## src/rtl/basilisk_pkg.sv

```systemverilog
// Shared types and constants for the basilisk floating-point unit.
package basilisk_pkg;

   localparam logic signed [9:0] BASILISK_EXP_BIAS    = 10'sd127;
   localparam logic signed [9:0] BASILISK_EXP_SPECIAL = 10'sd128;

   typedef enum logic [2:0] {
      BASILISK_OP_ADD  = 3'd0,
      BASILISK_OP_SUB  = 3'd1,
      BASILISK_OP_MUL  = 3'd2,
      BASILISK_OP_FMA  = 3'd3,
      BASILISK_OP_DIV  = 3'd4,
      BASILISK_OP_SQRT = 3'd5,
      BASILISK_OP_MIN  = 3'd6,
      BASILISK_OP_MAX  = 3'd7
   } basilisk_math_op_t;

   typedef struct packed {
      logic                sign;
      logic signed [9:0]   exp;
      logic [23:0]         mant;
      logic                zero;
      logic                inf;
      logic                nan;
      logic                snan;
   } basilisk_unpacked_t;

   typedef struct packed {
      logic [4:0]          dest_reg_addr;
      basilisk_math_op_t   op;
      logic [2:0]          rounding_mode;
      logic [31:0]         a;
      logic [31:0]         b;
      logic [31:0]         c;
   } basilisk_decode_command_t;

   typedef struct packed {
      logic [4:0]          dest_reg_addr;
      basilisk_math_op_t   op;
      logic [2:0]          rounding_mode;
      basilisk_unpacked_t  a;
      basilisk_unpacked_t  b;
      basilisk_unpacked_t  c;
   } basilisk_decoded_command_t;

   // Per-operand state captured between the classify and adjust halves.
   typedef struct packed {
      logic                sign;
      logic [7:0]          e;
      logic [22:0]         f;
      logic                zero;
      logic                inf;
      logic                nan;
      logic                snan;
      logic                sub;
      logic [4:0]          lz;
   } basilisk_s1_operand_t;

endpackage

```

## src/rtl/basilisk_unpack_operand.sv

```systemverilog
// Classifies one raw binary32 operand (stage 1) and normalizes it into
// sign / unbiased exponent / 24-bit mantissa form (stage 2).
module basilisk_unpack_operand
   import basilisk_pkg::*;
(
   input  logic [31:0]          raw,
   output basilisk_s1_operand_t s1,
   input  basilisk_s1_operand_t s1_q,
   output basilisk_unpacked_t   unpacked
);

   function automatic logic [4:0] lzc23(input logic [22:0] f);
      logic [4:0] n;
      n = 5'd0;
      for (int i = 0; i < 23; i++)
         if (f[i]) n = 5'(22 - i);
      return n;
   endfunction

   always_comb begin : classify
      s1      = '0;
      s1.sign = raw[31];
      s1.e    = raw[30:23];
      s1.f    = raw[22:0];
      s1.zero = (raw[30:23] == 8'h00) && (raw[22:0] == 23'd0);
      s1.sub  = (raw[30:23] == 8'h00) && (raw[22:0] != 23'd0);
      s1.inf  = (raw[30:23] == 8'hff) && (raw[22:0] == 23'd0);
      s1.nan  = (raw[30:23] == 8'hff) && (raw[22:0] != 23'd0);
      s1.snan = s1.nan && !raw[22];
      s1.lz   = lzc23(raw[22:0]);
   end

   always_comb begin : adjust
      unpacked      = '0;
      unpacked.sign = s1_q.sign;
      unpacked.zero = s1_q.zero;
      unpacked.inf  = s1_q.inf;
      unpacked.nan  = s1_q.nan;
      unpacked.snan = s1_q.snan;
      if (s1_q.zero) begin
         unpacked.exp  = '0;
         unpacked.mant = '0;
      end else if (s1_q.inf || s1_q.nan) begin
         // Infinity has F=0, so {1,F} yields 0x800000 for it as well.
         unpacked.exp  = BASILISK_EXP_SPECIAL;
         unpacked.mant = {1'b1, s1_q.f};
      end else if (s1_q.sub) begin
         unpacked.exp  = -BASILISK_EXP_BIAS - $signed({5'b00000, s1_q.lz});
         unpacked.mant = {s1_q.f, 1'b0} << s1_q.lz;
      end else begin
         unpacked.exp  = $signed({2'b00, s1_q.e}) - BASILISK_EXP_BIAS;
         unpacked.mant = {1'b1, s1_q.f};
      end
   end

endmodule

```

## src/rtl/basilisk_decode.sv

```systemverilog
// Operand-unpack stage: two-stage valid/ready pipeline around three
// operand unpackers, with passthrough of the command control fields.
module basilisk_decode
   import basilisk_pkg::*;
(
   input  logic                      clk,
   input  logic                      rst,
   input  logic                      decode_command_valid,
   output logic                      decode_command_ready,
   input  basilisk_decode_command_t  decode_command_data,
   output logic                      decoded_command_valid,
   input  logic                      decoded_command_ready,
   output basilisk_decoded_command_t decoded_command_data
);

   logic                 s1_valid;
   logic                 s2_valid;
   logic                 s1_ready;
   logic                 s2_ready;
   logic [4:0]           s1_dest;
   basilisk_math_op_t    s1_op;
   logic [2:0]           s1_rm;
   logic [31:0]          raw  [3];
   basilisk_s1_operand_t s1_d [3];
   basilisk_s1_operand_t s1_q [3];
   basilisk_unpacked_t   up   [3];

   assign raw[0] = decode_command_data.a;
   assign raw[1] = decode_command_data.b;
   assign raw[2] = decode_command_data.c;

   for (genvar g = 0; g < 3; g++) begin : g_op
      basilisk_unpack_operand u_unpack (
         .raw      (raw[g]),
         .s1       (s1_d[g]),
         .s1_q     (s1_q[g]),
         .unpacked (up[g])
      );
   end

   assign s2_ready              = !s2_valid || decoded_command_ready;
   assign s1_ready              = !s1_valid || s2_ready;
   assign decode_command_ready  = s1_ready && rst;
   assign decoded_command_valid = s2_valid;

   always_ff @(posedge clk or negedge rst) begin
      if (!rst) begin
         s1_valid <= 1'b0;
         s1_dest  <= '0;
         s1_op    <= BASILISK_OP_ADD;
         s1_rm    <= '0;
         for (int i = 0; i < 3; i++) s1_q[i] <= '0;
      end else if (s1_ready) begin
         s1_valid <= decode_command_valid;
         if (decode_command_valid) begin
            s1_dest <= decode_command_data.dest_reg_addr;
            s1_op   <= decode_command_data.op;
            s1_rm   <= decode_command_data.rounding_mode;
            for (int i = 0; i < 3; i++) s1_q[i] <= s1_d[i];
         end
      end
   end

   always_ff @(posedge clk or negedge rst) begin
      if (!rst) begin
         s2_valid             <= 1'b0;
         decoded_command_data <= '0;
      end else if (s2_ready) begin
         s2_valid <= s1_valid;
         if (s1_valid) begin
            decoded_command_data.dest_reg_addr <= s1_dest;
            decoded_command_data.op            <= s1_op;
            decoded_command_data.rounding_mode <= s1_rm;
            decoded_command_data.a             <= up[0];
            decoded_command_data.b             <= up[1];
            decoded_command_data.c             <= up[2];
         end
      end
   end

endmodule

```

## config.mk

```make
export PLATFORM = ihp-sg13g2
export DESIGN_NAME = basilisk_decode
export DESIGN_NICKNAME = d
export VERILOG_FILES = /design/src/rtl/basilisk_pkg.sv /design/src/rtl/basilisk_unpack_operand.sv /design/src/rtl/basilisk_decode.sv
export SDC_FILE = /design/constraint.sdc
export NUM_CORES = 1
export LEC_CHECK = 0
export ABC_CLOCK_PERIOD_IN_PS = 1140
export BUFFER_PORTS_ARGS = -buffer_cell sg13g2_buf_2
export CORE_UTILIZATION = 48
export CTS_CLUSTER_SIZE = 7
export DETAILED_ROUTE_END_ITERATION = 10
export HOLD_SLACK_MARGIN = 0.08
export PLACE_DENSITY = 0.72
export SETUP_SLACK_MARGIN = 0.05
export SKIP_CTS_REPAIR_TIMING = 1
export SYNTH_ARGS = -nofsm -noshare
export SYNTH_HDL_FRONTEND = slang
export SYNTH_SLANG_ARGS = --single-unit
```

## constraint.sdc

```tcl
create_clock -name clk -period 1.14 [get_ports clk]
set_input_delay 0.114 -clock clk [delete_from_list [all_inputs] [get_ports clk]]
set_output_delay 0.114 -clock clk [all_outputs]
set_load 0.05 [all_outputs]
```

## ihp-sg13g2_excerpts/config.mk

```make
# Excerpt of ihp-sg13g2/config.mk
# The design's config.mk overrides what is set with ?=.
export DONT_USE_CELLS += \
sg13g2_lgcp_1 \
sg13g2_sighold \
sg13g2_slgcp_1 \
sg13g2_dfrbp_2
export MIN_ROUTING_LAYER    ?= Metal2
export MAX_ROUTING_LAYER    ?= Metal5
```

## ihp-sg13g2_excerpts/tech.lef

```lef
# Excerpt of ihp-sg13g2/lef/sg13g2_tech.lef
LAYER Metal1
  TYPE ROUTING ;
  DIRECTION HORIZONTAL ;
  PITCH 0.42 ;
  WIDTH 0.16 ;
END Metal1
LAYER Metal2
  TYPE ROUTING ;
  DIRECTION VERTICAL ;
  PITCH 0.48 ;
  WIDTH 0.20 ;
END Metal2
LAYER Metal3
  TYPE ROUTING ;
  DIRECTION HORIZONTAL ;
  PITCH 0.42 ;
  WIDTH 0.20 ;
END Metal3
LAYER Metal4
  TYPE ROUTING ;
  DIRECTION VERTICAL ;
  PITCH 0.48 ;
  WIDTH 0.20 ;
END Metal4
LAYER Metal5
  TYPE ROUTING ;
  DIRECTION HORIZONTAL ;
  PITCH 0.42 ;
  WIDTH 0.20 ;
END Metal5
# Excerpt of ihp-sg13g2/lef/sg13g2_stdcell.lef
SITE CoreSite
  CLASS CORE ;
  SIZE 0.48 BY 3.78 ;
END CoreSite
```

## ihp-sg13g2_excerpts/setRC.tcl

```tcl
# Excerpt of ihp-sg13g2/setRC.tcl
# kohm/um and pF/um, for estimates until the routed wires are extracted.
set_layer_rc -layer Metal2 -resistance 2.53519E-03 -capacitance 1.69121E-04
set_layer_rc -layer Metal3 -resistance 1.54329E-03 -capacitance 1.82832E-04
set_layer_rc -layer Metal4 -resistance 6.31424E-04 -capacitance 1.66454E-04
set_layer_rc -layer Metal5 -resistance 6.84051E-04 -capacitance 8.57431E-05
set_wire_rc -signal -resistance 2.07259E-03 -capacitance 1.73072E-04
set_wire_rc -clock -resistance 2.48603E-03 -capacitance 1.44812E-04
```

## ihp-sg13g2_excerpts/cells.lib

```liberty
/* Excerpt of the cell library that the flow read, with its values unchanged. It holds, for a
   selection of cell families, the type with the most instances after synthesis of the first run.
   Some cells of the worst setup path after synthesis of the first run are included. Delay tables
   are given for some arcs of that path. Of an arc's conditions, only those that set its delay on
   the path are kept. Everything else is left out. */
/* ihp-sg13g2/lib/sg13g2_stdcell_typ_1p20V_25C.lib */
library (sg13g2_stdcell_typ_1p20V_25C) {
  delay_model : table_lookup;
  capacitive_load_unit (1,pf);
  leakage_power_unit : "1pW";
  time_unit : "1ns";
  voltage_unit : "1V";
  nom_temperature : 25;
  nom_voltage : 1.2;
  operating_conditions (sg13g2_stdcell_typ_1p20V_25C) {
    process : 1;
    temperature : 25;
    voltage : 1.2;
  }
  lu_table_template (TIMING_DELAY_7x7ds1) {
    variable_1 : input_net_transition;
    variable_2 : total_output_net_capacitance;
  }
  cell (sg13g2_dfrbpq_1) {
    area : 48.9888;
    cell_leakage_power : 510.516;
    pin (Q) {
      direction : "output";
      function : "IQ";
    }
    pin (CLK) {
      direction : "input";
      capacitance : 0.00276968;
    }
    pin (D) {
      direction : "input";
      capacitance : 0.00141962;
    }
    pin (RESET_B) {
      direction : "input";
      capacitance : 0.00508666;
    }
    ff (IQ,IQN) {
      clear : "RESET_B'";
      clocked_on : "CLK";
      next_state : "D";
    }
  }
  cell (sg13g2_mux2_1) {
    area : 18.144;
    cell_leakage_power : 246.339;
    pin (X) {
      direction : "output";
      function : "(!S*A0)+(S*A1)";
    }
    pin (A0) {
      direction : "input";
      capacitance : 0.00278055;
    }
    pin (A1) {
      direction : "input";
      capacitance : 0.00288461;
    }
    pin (S) {
      direction : "input";
      capacitance : 0.00505031;
    }
  }
  cell (sg13g2_mux2_2) {
    area : 19.9584;
    pin (X) {
      direction : "output";
      function : "(!S*A0)+(S*A1)";
      timing () {
        related_pin : "S";
        timing_sense : positive_unate;
        timing_type : combinational;
        when : "(!A0 * A1)";
        cell_fall (TIMING_DELAY_7x7ds1) {
          index_1 ("0.0186, 0.0966, 0.174, 0.3294, 0.6408, 1.263, 2.5074");
          index_2 ("0.001, 0.0468, 0.078, 0.1296, 0.216, 0.36, 0.6");
          values ( \
            "0.129359, 0.208098, 0.245825, 0.305099, 0.401617, 0.561606, 0.827789", \
            "0.16078, 0.239513, 0.277549, 0.336717, 0.43339, 0.593449, 0.860206", \
            "0.184982, 0.264767, 0.302877, 0.362261, 0.45912, 0.619209, 0.885455", \
            "0.22366, 0.306787, 0.345415, 0.405203, 0.502309, 0.662273, 0.928614", \
            "0.281418, 0.371096, 0.410847, 0.471371, 0.568473, 0.729071, 0.995039", \
            "0.359791, 0.461775, 0.503719, 0.566228, 0.663517, 0.823924, 1.09", \
            "0.466823, 0.587272, 0.633691, 0.699675, 0.7999, 0.959665, 1.22613" \
          );
        }
      }
    }
    pin (A0) {
      direction : "input";
      capacitance : 0.00277208;
    }
    pin (A1) {
      direction : "input";
      capacitance : 0.00287527;
    }
    pin (S) {
      direction : "input";
      capacitance : 0.00504218;
    }
  }
  cell (sg13g2_nand2_1) {
    area : 7.2576;
    cell_leakage_power : 81.2456;
    pin (Y) {
      direction : "output";
      function : "!(A*B)";
    }
    pin (A) {
      direction : "input";
      capacitance : 0.00288593;
    }
    pin (B) {
      direction : "input";
      capacitance : 0.00297812;
    }
  }
  cell (sg13g2_nor2b_1) {
    area : 9.072;
    pin (Y) {
      direction : "output";
      function : "!(A+!B_N)";
      timing () {
        related_pin : "B_N";
        timing_sense : positive_unate;
        timing_type : combinational;
        cell_rise (TIMING_DELAY_7x7ds1) {
          index_1 ("0.0186, 0.0966, 0.174, 0.3294, 0.6408, 1.263, 2.5074");
          index_2 ("0.001, 0.0234, 0.039, 0.0648, 0.108, 0.18, 0.3");
          values ( \
            "0.0718906, 0.203199, 0.292994, 0.441362, 0.689935, 1.10338, 1.79305", \
            "0.105429, 0.236985, 0.327056, 0.475574, 0.724119, 1.13847, 1.82787", \
            "0.126989, 0.258726, 0.348764, 0.49739, 0.746092, 1.15988, 1.85035", \
            "0.15766, 0.290193, 0.380441, 0.529099, 0.777586, 1.19165, 1.88131", \
            "0.199678, 0.335331, 0.425212, 0.574097, 0.822785, 1.23694, 1.92687", \
            "0.257633, 0.399417, 0.489182, 0.638048, 0.887326, 1.3009, 1.99071", \
            "0.33249, 0.488753, 0.578974, 0.728364, 0.977157, 1.39116, 2.08124" \
          );
        }
      }
    }
    pin (A) {
      direction : "input";
      capacitance : 0.00292348;
    }
    pin (B_N) {
      direction : "input";
      capacitance : 0.00226593;
    }
  }
}
```

# Word-level counts from Yosys, hierarchy flattened

Index checks and enable logic that the tools add are counted.

Shifts and indexed selects: 3
$add $sub $neg: 6
Multiplexer cells: 78
Eq/ne operators: 3
Reductions and logical operators: 37

Operator list:

| operator                                                           | number |
|---|---|
| 5-bit two-way mux                                                  | 69 |
| 34-bit two-way mux                                                 | 9 |
| 24-bit by 5-bit left shift with 24-bit output                      | 3 |
| 23-bit logical NOT                                                 | 3 |
| 23-bit nonzero test                                                | 3 |
| 8-bit by 6-bit subtractor with 9-bit output, first input constant  | 3 |
| 8-bit by 7-bit subtractor with 9-bit output, second input constant | 3 |
| 8-bit == test, second input constant                               | 3 |
| 8-bit logical NOT                                                  | 3 |
| 1-bit logical AND                                                  | 16 |
| 1-bit logical NOT                                                  | 5 |
| 1-bit logical OR                                                   | 5 |
| 2-bit AND reduction                                                | 2 |

Output and inout bits: 130
Flip-flop bits (word level): 267
Input port bits: 111
Word-level logic and storage cells: 183

# Longest topological paths before layout

Gate-level depths: netlist of the first run.

Depth after elaboration: 23
Gate-level depth with buffers: 9
Depth with buffers taken out: 6

# By module

A second synthesis of the first run with hierarchy kept.

Cell total of the unflattened synthesis: 1,549
Area total of the unflattened synthesis: 30,007.3 µm²

By module, submodules not included:

| module                                         | instances | area each (µm²) | cells each |
|---|---|---|---|
| basilisk_decode                                | 1         | 18,624.8        | 568 |
| basilisk_unpack_operand (g_op[1].u_unpack ...) | 2         | 3,897.0         | 327 |
| basilisk_unpack_operand (g_op[0].u_unpack)     | 1         | 3,588.5         | 327 |

# Worst setup path before layout of the first run

OpenSTA, ideal clock, no wires.

Kind: register to register
Start point: register s2_valid, in the netlist decoded_command_valid
End point: register s1_q[74] (netlist name)
Period minus slack after synthesis: 1.211 ns
Setup slack: -0.071 ns
Required time: 1.017 ns
Stages on the path, launching flop included: 8
Arrival: 1.088 ns
Cells stage by stage: dfrbpq_1 nor2b_1 nand2_2 and2_1 buf_2 buf_4 buf_4 mux2_2

Cells in the longest elaborated chain, start to end: 4

Ends and longest elaborated chain:

| item                                 | line                  | RTL |
|---|---|---|
| from (decl)                          | basilisk_decode.sv:17 | `logic s2_valid;` |
| from (signal assigned)               | basilisk_decode.sv:69 | `s2_valid <= s1_valid;` |
| 1-bit logical NOT                    | basilisk_decode.sv:41 | `assign s2_ready = !s2_valid \|\| decoded_command_ready;` |
| 1-bit logical OR                     | basilisk_decode.sv:41 |  |
| 1-bit logical OR                     | basilisk_decode.sv:42 | `assign s1_ready = !s1_valid \|\| s2_ready;` |
| 2-bit AND reduction (no source line) | --                    |  |

No other way between the ends.
A chain may end at the register's enable or synchronous reset.

# Worst setup path in the final report of the first run

Start point: register s1_q[0] (netlist name)
End point: register decoded_command_data[27] in the netlist's numbering

Cells in the longest elaborated chain, start to end: 4

Ends and longest elaborated chain:

| item                                          | line                          | RTL |
|---|---|---|
| 24-bit by 5-bit left shift with 24-bit output | basilisk_unpack_operand.sv:49 | `unpacked.mant = {s1_q.f, 1'b0} << s1_q.lz;` |
| 34-bit two-way mux                            | basilisk_unpack_operand.sv:47 | `end else if (s1_q.sub) begin` |
| 34-bit two-way mux                            | basilisk_unpack_operand.sv:43 | `end else if (s1_q.inf \|\| s1_q.nan) begin` |
| 34-bit two-way mux                            | basilisk_unpack_operand.sv:40 | `if (s1_q.zero) begin` |
| to (decl)                                     | basilisk_decode.sv:13         | `output basilisk_decoded_command_t decoded_command_data` |

No other way between the ends.

# The excerpt's cells in the synthesized netlist of the first run

Cells by type:

| cell type        | number | area (µm²) |
|---|---|---|
| dfrbpq_1         | 264    | 12,933.0 |
| mux2_1           | 197    | 3,574.4 |
| nand2_1          | 160    | 1,161.2 |
| nor2b_1          | 20     | 181.4 |
| mux2_2           | 3      | 59.9 |
| other types (36) | 983    | 11,207.4 |
| total            | 1,627  | 29,117.3 |

# Slew, load and delay along the worst setup path after synthesis of the first run

OpenSTA, ideal clock, no wires.

Kind: register to register
Clock arrival at the launching flip-flop: 0.0000 ns

Arc by arc:

| cell type | pins   | transitions | input slew (ns) | output load (pF) | arc delay (ns) | output arrival (ns) |
|---|---|---|---|---|---|---|
| dfrbpq_1  | CLK->Q | rise->rise  | 0.0000          | 0.0554           | 0.3016         | 0.3016 |
| nor2b_1   | B_N->Y | rise->rise  | 0.2315          | 0.0117           | 0.2014         | 0.5030 |
| nand2_2   | B->Y   | rise->fall  | 0.1154          | 0.0107           | 0.0855         | 0.5886 |
| and2_1    | B->X   | fall->fall  | 0.0536          | 0.0026           | 0.0816         | 0.6701 |
| buf_2     | A->X   | fall->fall  | 0.0208          | 0.0145           | 0.0802         | 0.7504 |
| buf_4     | A->X   | fall->fall  | 0.0353          | 0.0277           | 0.0890         | 0.8394 |
| buf_4     | A->X   | fall->fall  | 0.0362          | 0.0500           | 0.1050         | 0.9444 |
| mux2_2    | S->X   | fall->fall  | 0.0524          | 0.0014           | 0.1437         | 1.0881 |

Arrival: 1.0881 ns
Required time: 1.0170 ns
Setup slack: -0.0710 ns

==> results.json, run 1 <==
{
  "crit_path_frequent_cell": "mux2_1",
  "die_w_um": 281.3,
  "post-place-ws_ns": -0.1487,
  "die_h_um": 281.3,
  "fillers": 2841,
  "seq_area_mm2": 0.01295,
  "grt.metal3_usage_pct": 17.50,
  "crit_family": "multiplexers",
  "dp_cells": 2054,
  "fin_skew_ns": 0.01285,
  "fin_ws_ns": -0.1122,
  "power.density_mw_per_mm2": 837.0,
  "crit_chain": "buf_1 > mux2_1 > mux2_1 > mux2_1 > buf_1 > a221oi_1 > a22oi_1",
  "slowest_stage": "dfrbpq_2",
  "period_share_pct": 109.8,
  "worstPathArrival_ns": 1.43,
  "cts_inserted_buffers": 47,
  "crit_path_max_incr_delay_ns": 0.24,
  "coreArea_mm2": 0.05945,
  "seq_area_frac_synth_pct": 44.42,
  "yosys.area_share.simple_pct": 15.42,
  "tapCellCount": 0,
  "drv_fanout": 0,
  "grt_usage_pct": 10.98,
  "worstPathBufferInverterCount": 2,
  "clk_pin_slew_ns": 0.02,
  "grt_pass1_vias": 14390,
  "drtAntennaViolNets": 0,
  "cts_tree": "built",
  "critPathKind": "reg2reg",
  "area_growth_pct": 29.69,
  "drv_cap": 0,
  "yosysWarnings": 1,
  "setup_viol": 47,
  "hold_path.class": "in2reg",
  "total_power_mw": 31.61,
  "pin_count": 241,
  "synthFlopType": "dfrbpq_1",
  "final_hold_viol_count": 0,
  "critPathCaptureType": "register",
  "start_util_pct": 48.98,
  "h-tree-depth": 3,
  "clock_path_buffers": 3,
  "drt_wl_total_um": 73400,
  "std_cell_rows": 64,
  "grt_pass1_wl_um": 103600,
  "design.die.area_mm2": 0.07913,
  "drc": 0,
  "violations": "negative setup slack",
  "fmax_mhz": 798.6,
  "top_usage_layer": "Metal2",
  "fin_cells": 2266,
  "synth_comb_area_leader": "multiplexers",
  "cp.required_ns": 1.32,
  "p_leak_nw": 1692,
  "nNetsFinal": 2372,
  "portBuffers": 240,
  "synth_area_mm2": 0.02912,
  "synth_seq_cells": 264,
  "vias": 15210,
  "grt_start_max_net_pins": 9,
  "placed_area_mm2": 0.03254,
  "ir_drop_uv": 22530,
  "synth.mux.area_fraction_pct": 18.50,
  "max_slew.worst_pin.slew_ns": 0.2849,
  "diodes": 0,
  "fin_hold_ws_ns": 0.04989,
  "dr.pass1.iters": 6,
  "dpl.hpwl_um": 55770,
  "gp_congestion": 0.5569,
  "antenna_found_initial": 0,
  "synth_nets": 1738,
  "gr-total-overflow": 0,
  "metal2_usage_pct": 26.82,
  "relSlewSlack_pct": 88.64,
  "cp-start-kind": "register",
  "slew_violations": 0,
  "grtUsagemetal4_pct": 0.6107,
  "stdcell_area_mm2": 0.03776,
  "vias_per_cell": 6.713,
  "period_needed_ns": 1.252,
  "synth.distinct_cells": 41,
  "synth_area_per_cell_um2": 17.90,
  "outcome": "finished with violations",
  "synth_xor_area_share_pct": 1.047,
  "cts.sinks": 264,
  "multi_input_comb_area_mm2": 0.01368,
  "drt_iter0_drc": 1131,
  "clkLatencyLatePin_ns": 0.31,
  "synth-compound-area-share_pct": 11.13,
  "rsz0062_at_grt": "true",
  "synthCells": 1627,
  "crit_fanout": 6,
  "drive_above_1_share_pct": 24.71,
  "cts-root-buf": "buf_8",
  "wl_per_cell_um": 32.39
}
cell usage in the layout, fill, tap and decap left out, types with 18 or more instances in the layout:
cell type        n
buf_8           65
buf_4           33
buf_16          49
nor4_1          22
buf_1          297
a21oi_1         67
dlygate4sd3_1  105
nor3_1          19
dfrbpq_1       253
and2_1          23
a22oi_1         52
mux2_1         183
buf_2          301
o21ai_1        158
nor2_2          18
nor2_1          66
nand4_1         18
nand2_1        145
a21o_1          21
inv_1           50
nand3_1         72
mux4_1          46
final timing paths:
kind | startpoint | to | slack (ns) | cells after the start
max in group asynchronous | rst | decoded_command_data[8] | 0.59 | 4
worst min register to register | decoded_command_data[9] | decoded_command_data[9] | 0.28 | 2
worst min-delay path | decode_command_data[86] | s1_q[87] | 0.05 | 4
min in group asynchronous | rst | s1_rm[1] | 0.18 | 3
worst max register to register | s1_q[0] | decoded_command_data[27] | -0.11 | 7
worst max-delay path | s1_q[0] | decoded_command_data[27] | -0.11 | 7
flip-flops by register name, indices dropped and copies added (netlist names):
register	count
s1_valid	1
s1_op	3
s1_rm	3
s1_dest	5
decoded_command_data	125
decoded_command_valid	1
s1_q	126
worst reg2reg max path: stages, from the launching register on:
cell,delay [ns]
dfrbpq_2,0.24
buf_1,0.11
mux2_1,0.16
mux2_1,0.13
mux2_1,0.15
buf_1,0.09
a221oi_1,0.17
a22oi_1,0.08
cell usage after synthesis, types with 5 or more instances:
cell | instances | area (µm²)
a21o_1 | 21 | 266.7
a21oi_1 | 82 | 743.9
a221oi_1 | 16 | 232.2
a22oi_1 | 52 | 564.1
and2_1 | 31 | 281.2
and3_1 | 5 | 63.50
buf_1 | 62 | 450.0
buf_2 | 87 | 789.3
buf_4 | 37 | 537.1
buf_8 | 22 | 518.9
dfrbpq_1 | 264 | 12930
inv_1 | 50 | 272.2
mux2_1 | 197 | 3574
mux4_1 | 46 | 1753
nand2_1 | 160 | 1161
nand2b_1 | 15 | 136.1
nand3_1 | 72 | 653.2
nand3b_1 | 6 | 76.20
nand4_1 | 18 | 196.0
nor2_1 | 75 | 544.3
nor2_2 | 9 | 97.98
nor2b_1 | 20 | 181.4
nor3_1 | 22 | 199.6
nor4_1 | 23 | 250.4
nor4_2 | 7 | 152.4
o21ai_1 | 158 | 1433
or2_1 | 14 | 127.0
or4_1 | 10 | 145.2
xnor2_1 | 16 | 232.2
xor2_1 | 5 | 72.58
cells by family (layout without fill, tap and decap cells):
group,after synthesis,in the layout
buffers and inverters,264,903
muxes,246,246
and+or+nand+nor,503,503
DFF,264,264
AOI/OAI and AO/OA,329,329
xor gates and xnor gates,21,21
report_power, final:
group          switching, mW  internal, mW
sequential             0.852          14.3
clock                   2.91          5.70
combinational           4.29          3.57
total                   8.05          23.6
metrics by stage:
stage	TNS (ns)	utilization (%)
after detailed placement	-3.512	54.73
after global placement	-1.787	54.73
after floorplan	0	-
final	-2.148	63.52
after global routing	-5.390	63.52
after CTS	-3.846	58.20
layer usage:
metal,vias to the layer above,routed length [µm]
Metal1,7276,-
Metal2,7176,37130
Metal3,739,31140
Metal4,20,5007
Metal5,-,123
area by class of cell:
class / instances / share of cell area (%)
multi-input combinational: 1099 / 36.23
timing repair buffer: 797 / 23.25
inverter: 52 / 0.7591
clock inverter: 1 / 0.01922
clock buffer: 53 / 5.443
sequential: 264 / 34.30
Note: power is estimated with default switching activity, not from simulation.
==> inputs of run 2 (changes only) <==
--- a/config.mk
+++ b/config.mk
@@ -11,7 +11,7 @@
 export CTS_CLUSTER_SIZE = 7
 export DETAILED_ROUTE_END_ITERATION = 10
 export HOLD_SLACK_MARGIN = 0.08
-export PLACE_DENSITY = 0.72
+export PLACE_DENSITY = 0.75
 export SETUP_SLACK_MARGIN = 0.05
 export SKIP_CTS_REPAIR_TIMING = 1
 export SYNTH_ARGS = -nofsm -noshare
==> results.json, run 2 (synthesis gave the netlist of run 1 again) <==
{
  "die_h_um": 281.3,
  "std_cell_rows": 64,
  "clk_pin_slew_ns": 0.03,
  "grt_start_max_net_pins": 9,
  "die_w_um": 281.3,
  "r2r_slack_ns": -0.20,
  "drv_fanout": 0,
  "relSlewSlack_pct": 89.03,
  "total_power_mw": 32.00,
  "drt_iter0_drc": 1213,
  "diodes": 0,
  "worstPathArrival_ns": 1.52,
  "cts_inserted_buffers": 47,
  "clock_path_buffers": 3,
  "metal4_length_um": 5577,
  "intPower_mw": 23.84,
  "violations": "negative setup slack",
  "fmax_mhz": 744.2,
  "slew_violations": 0,
  "cts.sinks": 264,
  "start_util_pct": 48.98,
  "reg_top3": "s1_q x126, decoded_command_data x125, s1_dest x5",
  "nNetsFinal": 2394,
  "sw_frac_of_total_pct": 25.49,
  "largest_register": "s1_q",
  "wl_per_cell_um": 33.17,
  "gr-total-overflow": 0,
  "area_growth_pct": 33.67,
  "vias": 15460,
  "portBuffers": 240,
  "grt_pass1_vias": 14540,
  "dr_wl_metal3_um": 31530,
  "whs_path_depth": 3,
  "tapCellCount": 0,
  "final_cell_mix": "buf_2 (312), buf_1 (282), dfrbpq_1 (251), mux2_1 (183), o21ai_1 (158)",
  "drv_cap": 0,
  "fin_skew_ns": 0.01337,
  "hold_path.class": "in2reg",
  "cp.required_ns": 1.31,
  "crit_fanout": 3,
  "max_slew.worst_pin.slew_ns": 0.2752,
  "dr.pass1.iters": 5,
  "worstRegToRegCells": 8,
  "gp_congestion": 0.5556,
  "p_comb_share_pct": 25.8,
  "cts-root-buf": "buf_8",
  "cp-start-kind": "register",
  "rsz0062_at_grt": "true",
  "metal2_length_um": 38710,
  "power_frac_seq_pct": 47.3,
  "pin_count": 241,
  "fin_cells": 2288,
  "antenna_found_initial": 0,
  "switchingPower_mw": 8.156,
  "final_common_cell": "buf_2",
  "drt_wl_total_um": 75900,
  "critPathCaptureType": "register",
  "final_hold_viol_count": 0,
  "drc": 0,
  "vias_per_cell": 6.758,
  "pwr-share-clk_pct": 26.9,
  "period_share_pct": 117.9,
  "critPathKind": "reg2reg",
  "coreArea_mm2": 0.05945,
  "drive_above_1_share_pct": 27.10,
  "design.die.area_mm2": 0.07913,
  "dp_cells": 2069,
  "p_leak_nw": 1683,
  "dpl.hpwl_um": 56250,
  "power.density_mw_per_mm2": 822.2,
  "cts_tree": "built",
  "h-tree-depth": 3,
  "outcome": "finished with violations",
  "drtAntennaViolNets": 0,
  "period_needed_ns": 1.344,
  "finish.utilization_pct": 65.47,
  "fin_ws_ns": -0.2038,
  "clkLatencyLatePin_ns": 0.31,
  "ir_drop_uv": 21550,
  "largest_reg_flops": 126,
  "grt_usage_pct": 11.22,
  "setup_viol": 48,
  "grt_pass1_wl_um": 105100
}
==> run 2: cell count changes in the layout (fill, tap and decap cells not counted), sizes merged <==
cell	delta
buf	+17
dlygate4sd3	+5
==> run 2: per-stage QoR <==
stage / area, µm² / setup WS [ns] / setup TNS (ns) / hold WS, ns
after floorplan: 29210 / 0.002932 / 0 / 0.2096
after global placement: 32780 / -0.1326 / -5.098 / 0.2728
after detailed placement: 32790 / -0.3115 / -7.469 / 0.2767
after CTS: 34850 / -0.3108 / -6.702 / -0.04984
after global routing: 38920 / -0.2354 / -5.210 / 0.09283
final: 38920 / -0.2038 / -2.430 / 0.09976
==> run 2: worst paths after layout <==
kind	startpoint	to
max	s1_q[42]	decoded_command_data[63]
min	decode_command_data[51]	s1_q[42]
max reg2reg	s1_q[42]	decoded_command_data[63]
min reg2reg	decoded_command_data[30]	decoded_command_data[30]
max in group asynchronous	rst	s1_q[63]
min in group asynchronous	rst	s1_q[82]
==> run 2: worst max-delay path, stage by stage, from the launching register on <==
cell      delay [ns]
dfrbpq_2        0.21
buf_8           0.09
buf_1           0.09
mux4_1          0.26
buf_1           0.09
a22oi_1         0.13
nor2_1          0.08
o21ai_1         0.15
nand3_1         0.10
==> run 2: layout make-up <==
type / instances / area (µm²)
fill: 2606 / 20530
multi-input combinational: 1099 / 13770
sequential: 264 / 12960
timing repair buffer: 819 / 9827
clock buffer: 53 / 2056
inverter: 52 / 301.2
clock inverter: 1 / 7.258
==> run 2: power groups by stage <==
stage	sequential (mW)	combinational (mW)	clock, mW
finish	15.1	8.27	8.60
global route	15.3	8.70	8.98
CTS	15.1	7.18	8.60
detailed placement	15.2	7.14	0
global placement	15.1	7.00	0
floorplan	16.2	3.69	0
==> run 2: per-layer routing <==
layer	GRT usage, %	vias up	share of wire, %
Metal1	-	7307	-
Metal2	27.90	7289	51
Metal3	17.48	860	42
Metal4	0.6107	6	7.3
Metal5	0	-	0.11
==> inputs of run 3 (changes only) <==
--- a/config.mk
+++ b/config.mk
@@ -6,7 +6,7 @@
 export NUM_CORES = 1
 export LEC_CHECK = 0
 export ABC_CLOCK_PERIOD_IN_PS = 1140
-export BUFFER_PORTS_ARGS = -buffer_cell sg13g2_buf_2
+export BUFFER_PORTS_ARGS = -buffer_cell sg13g2_buf_4
 export CORE_UTILIZATION = 48
 export CTS_CLUSTER_SIZE = 7
 export DETAILED_ROUTE_END_ITERATION = 10
==> results.json, run 3 (synthesis gave the netlist of run 1 again) <==
{
  "seq_area_mm2": 0.01295,
  "largest_register": "s1_q",
  "wl_per_cell_um": 33.06,
  "clk_pin_slew_ns": 0.03,
  "start_util_pct": 48.98,
  "fin_skew_ns": 0.01251,
  "final_cell_mix": "buf_1 (281), buf_4 (260), dfrbpq_1 (253), mux2_1 (184), o21ai_1 (158)",
  "stdcell_area_mm2": 0.03940,
  "diodes": 0,
  "violations": "negative setup slack",
  "worstPathArrival_ns": 1.45,
  "tns_ns": -2.483,
  "grt_pass1_vias": 14530,
  "slowest_stage": "dfrbpq_2",
  "p_leak_nw": 1650,
  "cp-start-kind": "register",
  "fin_hold_ws_ns": 0.03730,
  "h-tree-depth": 3,
  "fin_ws_ns": -0.1261,
  "final_hold_viol_count": 0,
  "cts_inserted_buffers": 47,
  "dr.pass1.iters": 5,
  "crit_path_max_incr_delay_ns": 0.22,
  "std_cell_rows": 64,
  "grt_start_max_net_pins": 9,
  "drt_wl_total_um": 74880,
  "gr-total-overflow": 0,
  "drive_above_1_share_pct": 26.05,
  "grt_usage_pct": 11.11,
  "clock_path_buffers": 3,
  "critPathKind": "reg2reg",
  "relSlewSlack_pct": 88.87,
  "cts-root-buf": "buf_8",
  "largest_reg_flops": 126,
  "gp_congestion": 0.5524,
  "nNetsFinal": 2372,
  "vias": 15320,
  "final_common_cell": "buf_1",
  "die_h_um": 281.3,
  "dpl.hpwl_um": 56320,
  "fillers": 2668,
  "cts.sinks": 264,
  "drv_fanout": 0,
  "reg_top3": "s1_q x126, decoded_command_data x125, s1_dest x5",
  "coreArea_mm2": 0.05945,
  "design.die.area_mm2": 0.07913,
  "outcome": "finished with violations",
  "grt_pass1_wl_um": 104800,
  "cp.required_ns": 1.32,
  "drt_iter0_drc": 1180,
  "total_power_mw": 32.26,
  "ir_drop_uv": 19990,
  "pin_count": 241,
  "antenna_found_initial": 0,
  "critPathCaptureType": "register",
  "cts_tree": "built",
  "post-place-ws_ns": -0.4941,
  "slew_violations": 0,
  "setup_viol": 46,
  "area_growth_pct": 35.30,
  "hold_path.class": "in2reg",
  "vias_per_cell": 6.764,
  "drtAntennaViolNets": 0,
  "max_slew.worst_pin.slew_ns": 0.2792,
  "worstPathBufferInverterCount": 2,
  "die_w_um": 281.3,
  "clkLatencyLatePin_ns": 0.31,
  "crit_family": "multiplexers",
  "drv_cap": 0,
  "placed_area_mm2": 0.03391,
  "fmax_mhz": 789.8,
  "crit_fanout": 4,
  "tapCellCount": 0,
  "period_needed_ns": 1.266,
  "crit_chain": "buf_2 > mux2_2 > mux2_2 > buf_1 > a21oi_2 > o21ai_1 > nand4_1 > nand3_1",
  "multi_input_comb_area_mm2": 0.01376,
  "portBuffers": 240,
  "crit_path_frequent_cell": "mux2_2",
  "power.density_mw_per_mm2": 818.7,
  "drc": 0,
  "rsz0062_at_grt": "true",
  "period_share_pct": 111.1
}
run 3: worst register-to-register path, stage delays in order (launching register included):
cell,delay (ns)
dfrbpq_2,0.22
buf_2,0.11
mux2_2,0.16
mux2_2,0.15
buf_1,0.10
a21oi_2,0.07
o21ai_1,0.10
nand4_1,0.15
nand3_1,0.07
run 3: stage by stage:
stage,std cells,utilization (%)
after CTS,2107,60.49
after detailed placement,2054,57.03
after global routing,2265,66.27
after global placement,2052,57.01
final,2265,66.27
after floorplan,1627,-
run 3: worst paths after layout:
kind / cells past startpoint / slack (ns) / to / from
worst max-delay path: 8 / -0.13 / decoded_command_data[59] / s1_q[42]
worst min-delay path: 4 / 0.04 / s1_q[87] / decode_command_data[86]
worst max register to register: 8 / -0.13 / decoded_command_data[59] / s1_q[42]
worst min register to register: 2 / 0.29 / decoded_command_data[34] / decoded_command_data[34]
max in group asynchronous: 3 / 0.58 / decoded_command_data[121] / rst
min in group asynchronous: 2 / 0.20 / s1_q[76] / rst
run 3: final cells by class:
| cell class | instances | area share, % |
|---|---|---|
| repair buffers | 797 | 26.23 |
| clock inverters | 1 | 0.01842 |
| multi-input cells | 1099 | 34.92 |
| flip-flops and latches | 264 | 32.88 |
| inverters | 52 | 0.7553 |
| clock buffers | 52 | 5.199 |
run 3: metal layers:
layer	vias up	global-route usage [%]	wire [µm]
Metal1	7285	-	-
Metal2	7239	26.88	37850
Metal3	785	17.80	31780
Metal4	11	0.6269	5123
Metal5	-	0.09909	124
run 3: power breakdown:
part           total [mW]  switching, mW  internal, mW
combinational        8.55           4.39          4.16
clock                8.56           2.87          5.69
sequential           15.1          0.855          14.3
total                32.3           8.12          24.1
